[src/rtl/hyperbus_addr_decode_stage.sv]
`default_nettype none
// +----------------------------------------------------------------------------+
// | Module      : hyperbus_addr_decode_stage                                   |
// | Description : Decodes global transactions into one-hot chip select plus    |
// |               chip-local address, buffered in a 2-entry FIFO.              |
// | Revision    : 1.0 - initial release                                        |
// +----------------------------------------------------------------------------+

package hyperbus_addr_decode_pkg;
  typedef struct packed {
    logic [31:0] idx;
    logic [31:0] start_addr;
    logic [31:0] end_addr;
  } addr_rule_t;
endpackage

module hyperbus_addr_decode_stage #(
  parameter int unsigned NUM_CHIPS     = 2,
  parameter int unsigned ADDR_WIDTH    = 32,
  parameter int unsigned LEN_WIDTH     = 16,
  parameter int unsigned ERR_CNT_WIDTH = 8,
  parameter type         RULE_T        = hyperbus_addr_decode_pkg::addr_rule_t
) (
  input  logic                     clk_i,
  input  logic                     rst_i,
  input  RULE_T                    chip_rules_i [NUM_CHIPS],
  input  logic [4:0]               addr_mask_msb_i,
  input  logic                     in_valid_i,
  output logic                     in_ready_o,
  input  logic [ADDR_WIDTH-1:0]    in_addr_i,
  input  logic                     in_write_i,
  input  logic [LEN_WIDTH-1:0]     in_len_i,
  output logic                     out_valid_o,
  input  logic                     out_ready_i,
  output logic [NUM_CHIPS-1:0]     out_cs_o,
  output logic [ADDR_WIDTH-1:0]    out_addr_o,
  output logic                     out_write_o,
  output logic [LEN_WIDTH-1:0]     out_len_o,
  output logic                     out_decerr_o,
  input  logic                     phy_busy_i,
  output logic                     trans_active_o,
  output logic [ERR_CNT_WIDTH-1:0] err_cnt_o,
  input  logic                     err_clr_i
);

  typedef struct packed {
    logic [NUM_CHIPS-1:0]  cs;
    logic [ADDR_WIDTH-1:0] addr;
    logic                  write;
    logic [LEN_WIDTH-1:0]  len;
    logic                  decerr;
  } entry_t;

  localparam logic [ERR_CNT_WIDTH-1:0] c_err_max = {ERR_CNT_WIDTH{1'b1}};

  logic [ADDR_WIDTH-1:0] w_start   [NUM_CHIPS];
  logic [ADDR_WIDTH-1:0] w_end     [NUM_CHIPS];
  logic [NUM_CHIPS-1:0]  w_rule_hit;
  logic [NUM_CHIPS-1:0]  w_unused_idx;
  logic [NUM_CHIPS-1:0]  w_cs;
  logic [ADDR_WIDTH-1:0] w_base;
  logic                  w_hit;
  logic [ADDR_WIDTH-1:0] w_mask;
  entry_t                w_entry;
  logic                  w_push;
  logic                  w_pop;

  entry_t                r_mem [2];
  logic                  r_wr_ptr;
  logic                  r_rd_ptr;
  logic [1:0]            r_count;
  logic [ERR_CNT_WIDTH-1:0] r_err_cnt;

  // Empty ranges (start >= end) fall out of the compare naturally.
  for (genvar gi = 0; gi < NUM_CHIPS; gi++) begin : g_rule
    assign w_start[gi]      = ADDR_WIDTH'(chip_rules_i[gi].start_addr);
    assign w_end[gi]        = ADDR_WIDTH'(chip_rules_i[gi].end_addr);
    assign w_rule_hit[gi]   = (in_addr_i >= w_start[gi]) && (in_addr_i < w_end[gi]);
    assign w_unused_idx[gi] = ^chip_rules_i[gi].idx;
  end

  always_comb begin
    w_cs   = '0;
    w_base = '0;
    w_hit  = 1'b0;
    for (int i = 0; i < NUM_CHIPS; i++) begin
      if (!w_hit && w_rule_hit[i]) begin
        w_hit   = 1'b1;
        w_cs[i] = 1'b1;
        w_base  = w_start[i];
      end
    end
  end

  always_comb begin
    w_mask = '1;
    if (int'(addr_mask_msb_i) < int'(ADDR_WIDTH) - 1) begin
      w_mask = {ADDR_WIDTH{1'b1}} >> (int'(ADDR_WIDTH) - 1 - int'(addr_mask_msb_i));
    end
  end

  always_comb begin
    w_entry.cs     = w_cs;
    w_entry.addr   = (in_addr_i - w_base) & w_mask;
    w_entry.write  = in_write_i;
    w_entry.len    = in_len_i;
    w_entry.decerr = !w_hit;
  end

  assign in_ready_o     = (r_count < 2'd2);
  assign out_valid_o    = (r_count != 2'd0);
  assign w_push         = in_valid_i && in_ready_o;
  assign w_pop          = out_valid_o && out_ready_i;
  assign trans_active_o = (r_count != 2'd0) || phy_busy_i;

  always_ff @(posedge clk_i or posedge rst_i) begin
    if (rst_i) begin
      r_wr_ptr <= 1'b0;
      r_rd_ptr <= 1'b0;
      r_count  <= 2'd0;
    end else begin
      if (w_push) r_wr_ptr <= !r_wr_ptr;
      if (w_pop)  r_rd_ptr <= !r_rd_ptr;
      case ({w_push, w_pop})
        2'b10:   r_count <= r_count + 2'd1;
        2'b01:   r_count <= r_count - 2'd1;
        default: r_count <= r_count;
      endcase
    end
  end

  // Payload storage needs no reset; validity is carried by r_count.
  always_ff @(posedge clk_i) begin
    if (w_push) r_mem[r_wr_ptr] <= w_entry;
  end

  always_ff @(posedge clk_i or posedge rst_i) begin
    if (rst_i) begin
      r_err_cnt <= '0;
    end else if (err_clr_i) begin
      r_err_cnt <= '0;
    end else if (w_push && w_entry.decerr && (r_err_cnt != c_err_max)) begin
      r_err_cnt <= r_err_cnt + 1'b1;
    end
  end

  assign out_cs_o     = r_mem[r_rd_ptr].cs;
  assign out_addr_o   = r_mem[r_rd_ptr].addr;
  assign out_write_o  = r_mem[r_rd_ptr].write;
  assign out_len_o    = r_mem[r_rd_ptr].len;
  assign out_decerr_o = r_mem[r_rd_ptr].decerr;
  assign err_cnt_o    = r_err_cnt;

endmodule
`default_nettype wire
[config.mk]
export PLATFORM = ihp-sg13g2
export DESIGN_NAME = hyperbus_addr_decode_stage
export DESIGN_NICKNAME = d
export VERILOG_FILES = /design/src/rtl/hyperbus_addr_decode_stage.sv
export SDC_FILE = /design/constraint.sdc
export NUM_CORES = 1
export LEC_CHECK = 0
export ABC_AREA = 0
export BUFFER_PORTS_ARGS = -buffer_cell sg13g2_buf_2
export CAP_MARGIN = 20
export CORE_ASPECT_RATIO = 0.9
export CORE_MARGIN = 24
export CORE_UTILIZATION = 31
export CTS_CLUSTER_SIZE = 4
export DETAILED_ROUTE_END_ITERATION = 7
export PLACE_DENSITY = 0.51
export SLEW_MARGIN = 20
export SYNTH_ARGS = -nofsm -noshare
export SYNTH_HDL_FRONTEND = slang
export SYNTH_SLANG_ARGS = --single-unit
[constraint.sdc]
create_clock -name clk_i -period 3.3 [get_ports clk_i]
set_input_delay 0.165 -clock clk_i [delete_from_list [all_inputs] [get_ports clk_i]]
set_output_delay 0.165 -clock clk_i [all_outputs]
set_load 0.02 [all_outputs]
=== After elaboration in Yosys (flattened, before gate mapping) ===
Memory sizes are Yosys's and may differ from the RTL's.
Index checks and enable logic that the tools add are counted.

* Equal/unequal tests: 3
* Reductions and logical operators: 15
* $lt $le $gt $ge: 6
* Bitwise operators: 1
* Multiplexer cells: 11
* $add $sub $neg: 5
* Shifts and indexed selects: 1

{| class="wikitable"
|+ Operators with widths
! kind !! count
|-
| 32-bit two-way mux || 3
|-
| 32-bit greater-or-equal comparator || 2
|-
| 32-bit less-than comparator || 2
|-
| 32-bit AND || 1
|-
| 32-bit by 32-bit >> shifter with 32-bit output (first input constant) || 1
|-
| 32-bit subtractor || 1
|-
| 8-bit two-way mux || 2
|-
| 8-bit by 1-bit adder with 8-bit output (second input constant) || 1
|-
| 8-bit inequality test (second input constant) || 1
|-
| 1-bit logical AND || 7
|-
| 2-bit nonzero test || 3
|-
| 5-bit by 5-bit subtractor with 6-bit output (first input constant) || 1
|-
| 5-bit less-than comparator (second input constant) || 1
|-
| 1-bit two-way mux || 5
|-
| 1-bit zero test || 4
|-
| 2-bit case mux with 2 select lines || 1
|-
| 2-bit by 1-bit adder with 2-bit output (second input constant) || 1
|-
| 2-bit by 1-bit equality test with 1-bit output (second input constant) || 1
|-
| 2-bit equality test (second input constant) || 1
|-
| 2-bit less-than comparator (second input constant) || 1
|-
| 2-bit by 1-bit subtractor with 2-bit output (second input constant) || 1
|-
| 1-bit logical OR || 1
|}

* Bits in registers: 12
* Logic and storage cells: 47
* Output and inout bits: 63
* Memories: 1
* RAM bits: 104

{| class="wikitable"
|+ Memories
! name !! depth !! width !! read ports !! clocked after memory_dff !! write ports !! RTL line !! source
|-
| r_mem || 2 || 52 || 1 || 0 || 1 || 68 || <nowiki>entry_t r_mem [2];</nowiki>
|}

=== Longest topological paths before layout ===
* Word-level depth: 11
* Depth in mapped cells: 28
* Gate-level depth less buffers: 20

=== Least setup slack after synthesis ===
OpenSTA, ideal clock, no wires.

* Path type: input to register
* From: input port in_addr_i[31]
* To: memory r_mem[1][32] in the netlist's numbering
* Stages: 25
* Path slack: 0.338 ns
* Arrival: 2.834 ns
* Buffers on the path: 5
* Path through: buf_8 > xnor2_1 > nand4_1 > or4_1 > nor4_2 > nand3_1 > nand4_1 > a21o_2 > buf_8 > mux2_2 > a22oi_1 > nand3b_1 > a221oi_1 > buf_2 > or3_1 > buf_8 > nand3_1 > buf_2 > nor4_2 > nor4_2 > a21oi_2 > nor2_1 > xor2_1 > or2_1 > o21ai_1

* Word-level cells in the longest chain between the ends: 8

{| class="wikitable"
|+ Ends and longest elaborated chain
! element !! RTL line !! source
|-
| start: declaration || 30 || <nowiki>input logic [ADDR_WIDTH-1:0] in_addr_i,</nowiki>
|-
| 32-bit greater-or-equal comparator or 32-bit less-than comparator (tied branches) || 78 || <nowiki>assign w_rule_hit[gi] = (in_addr_i >= w_start[gi]) && (in_addr_i < w_end[gi]);</nowiki>
|-
| 1-bit logical AND || 78 ||
|-
| 1-bit two-way mux || 87 || <nowiki>if (!w_hit && w_rule_hit[i]) begin</nowiki>
|-
| 1-bit zero test || 87 ||
|-
| 1-bit logical AND || 87 ||
|-
| 32-bit two-way mux * || 87 ||
|-
| 32-bit subtractor * || 104 || <nowiki>w_entry.addr = (in_addr_i - w_base) & w_mask;</nowiki>
|-
| 32-bit AND * || 104 ||
|-
| end: declaration || 68 ||
|}

Every way passes the cells marked *; elsewhere a longest branch is shown, timed or not.

=== Worst setup path after layout ===
* From: input port in_addr_i[27]
* To: memory r_mem[0][32] in the netlist's numbering

Same word-level chain as after synthesis.

==> metrics.md <==
| Metric | Value |
|---|---|
| Critical Path End Type | register |
| Final wirelength | 57000 microns |
| First-pass GRT wire length | 84800 microns |
| Achievable Freq | 0.326 GHz |
| Final GP Congestion | 0.555 |
| Area growth syn-to-layout | 35.9% |
| CTS tree | done |
| Dpl cells | 2038 |
| Setup violators final | 0 |
| Status | finished with violations |
| Power density cells | 288 mW/mm^2 |
| Most numerous cell on the critical path | buf_2 |
| Post-synthesis sequential area ratio | 29.3% |
| RSZ-0062 raised after global routing | yes |
| Min cycle time layout | 3.07 ns |
| H-tree depth | 5 |
| Pins over their fanout limit | 1 |
| Total Power | 7.58 mW |
| Ys flop type | dfrbpq_1 |
| Drt first pass iters | 4 |
| Die X | 312 microns |
| Leakage power | 2350 nW |
| Max Cap Viol | 0 |
| Hold Worst Slack | 0.0974 ns |
| Period Utilization, post-route | 92.9% |
| Clock Sinks | 116 |
| Endpoints failing hold | 0 |
| Clock transition at path regs | 0.02 ns |
| Overflow after GRT | 0 |
| Number of synthesized register bits | 116 |
| Worst vdd ir | 6650 uV |
| Synth Cell Area | 0.0194 sq mm |
| Area contributors post-synth | dfrbpq_1 (29%), mux2_1 (11%), o21ai_1 (7.6%) |
| DR iter-0 viols | 609 |
| CP arrival | 3.30 ns |
| Clock buffer depth | 3 |
| Initial antenna violation count | 0 |
| Antenna-violating nets left | 0 |
| Final Util | 42.7% |
| Tapcells | 0 |
| Via/cell ratio | 5.53 |
| Row count | 62 |
| Final instance area | 0.0264 sq mm |
| IO Pins | 315 |
| Synth top area share | 29.3% |
| Vias in the first global route | 12300 |
| Slew Limit Fails | 0 |
| Critical-path maximum fanout | 8 |
| Slew headroom | 87.2% |
| Ys Warns | 1 |
| Largest net degree at the start of global routing | 17 |
| Cell taking the most area after synthesis | dfrbpq_1 |
| Post-synthesis cell type count | 42 |
| Crit path launch type | primary input |
| Critical path required time | 3.53 ns |
| Slowest stage cell, crit path | or3_2 |
| Final non-filler cell total | 2140 |
| Final nets | 2382 |
| Placed instance area | 0.0242 sq mm |
| Crit Path Class | primary input to register |
| Num CTS Buffers | 49 |
| Synth Instances | 1397 |
| Skew final | 0.00667 ns |
| Slowest Stage Delay on Critical Path | 0.25 ns |
| Die area | 0.0889 sq mm |
| Share of layout cells above drive strength 1 | 18.8% |
| Failing checks | fanout limit |
| IO buf count | 250 |
| Initial Util | 31.4% |
| Inserted Diodes | 0 |
| Avg Inst Size Synth | 13.9 sq um |
| Least-Margin Pin Slew | 0.321 ns |
| Skew-Pair Late Insertion Delay | 0.37 ns |
| Root buf cell | buf_8 |
| GRT Total Usage | 8.19% |
| Core Region | 0.0618 sq mm |
| HP Class | primary input to async pin |
| Die Ht | 285 microns |
| HPWL Detailed | 48900 microns |
| Drt drc | 0 |
| Routed len/inst | 26.6 microns |
| Vias | 11800 |
[cell usage after synthesis, types with 18 or more instances]
cell type and n:
nor4_1 26, nand2b_1 92, a221oi_1 40, a22oi_1 26, buf_4 18, xor2_1 40
nor2_1 88, inv_1 69, nor3_1 28, nand4_1 28, o21ai_1 162, a21oi_1 59
xnor2_1 67, nand3_1 31, dfrbpq_1 116, mux2_1 121, buf_2 24, buf_1 40
nor2b_1 29, nand2_1 155, a21o_1 19
[sequential cells by signal, indices dropped and copies added, names as in the netlist]
signal     flops
r_mem        104
err_cnt_o      8
r_count        2
r_rd_ptr       1
r_wr_ptr       1
[power by group]
group | switching, mW | total [mW] | internal, mW
clock | 0.561 | 2.01 | 1.44
combinational | 1.40 | 2.68 | 1.29
sequential | 0.192 | 2.89 | 2.69
[worst max-delay path, delay by kind of cell]
family | cells | cell delay, ns
and+or+nand+nor | 11 | 1.58
buffers and inverters | 7 | 0.79
AOI/OAI and AO/OA | 6 | 0.57
xor gates and xnor gates | 2 | 0.18
[final cells by class]
type	count	area [sq um]
fill	3994	35400
inverter	77	441
timing repair buffer	679	5820
clock inverter	12	65.3
tie	104	755
sequential	116	5680
multi-input combinational	1103	12100
clock buffer	49	1500
[cells in the final DEF (no fill, tap or decap), types with 17 or more instances in the layout]
master and count:
a22oi_1 26, nand2_1 155, a221oi_1 40, nor3_1 28, dlygate4sd3_1 20, nand3_1 31
xnor2_1 67, nand4_1 28, nand2b_1 92, dfrbpq_1 116, nor2b_1 29, buf_2 291
o21ai_1 162, xor2_1 40, nor2_1 88, a21o_1 18, and2_1 17, tiehi 104
inv_1 81, a21oi_1 58, buf_1 350, or2_1 17, buf_8 39, nor4_1 21
mux2_1 120
[logic make-up after synthesis]
kind of cell / Yosys count / synth area share (%)
and+or+nand+nor: 560 / 25.9
AOI/OAI and AO/OA: 312 / 16.5
buffers and inverters: 177 / 8.66
muxes: 124 / 11.6
DFF: 116 / 29.3
xor gates and xnor gates: 107 / 8.01
other: 1 / 0.0374
[through the flow]
stage / setup slack [ns] / TNS (ns)
final: 0.233 / 0
after CTS: 0.120 / 0
after global placement: -0.212 / -3.57
after detailed placement: -0.247 / -5.51
after floorplan: 0.338 / 0
after global routing: -0.0155 / -0.0369
[layer usage]
metal | vias up | track usage, % | wire [microns]
Metal5 | - | 0 | 0
Metal4 | 0 | 0 | 973
Metal1 | 6327 | - | -
Metal3 | 159 | 14.6 | 28000
Metal2 | 5355 | 18.5 | 28000
[path summary, 6_finish.rpt]
check	startpoint	end	slack, ns	cells past startpoint
max in group asynchronous	rst_i	err_cnt_o[6]	2.91	3
min in group clk_i	addr_mask_msb_i[4]	r_mem[0][35]	0.13	4
worst max register to register	r_count[1]	r_mem[0][32]	1.77	7
worst min register to register	r_mem[0][39]	r_mem[0][39]	0.28	2
worst min-delay path	rst_i	r_count[0]	0.1	2
worst max-delay path	in_addr_i[27]	r_mem[0][32]	0.23	26
[what timing repair did]
action                                 CTS  global route
endpoints found under the hold margin   37             2
hold buffers                            18             2
setup endpoints to repair                0            32
setup buffers                            0            21
resized for setup                        0            15
(Power assumes the default switching activity.)
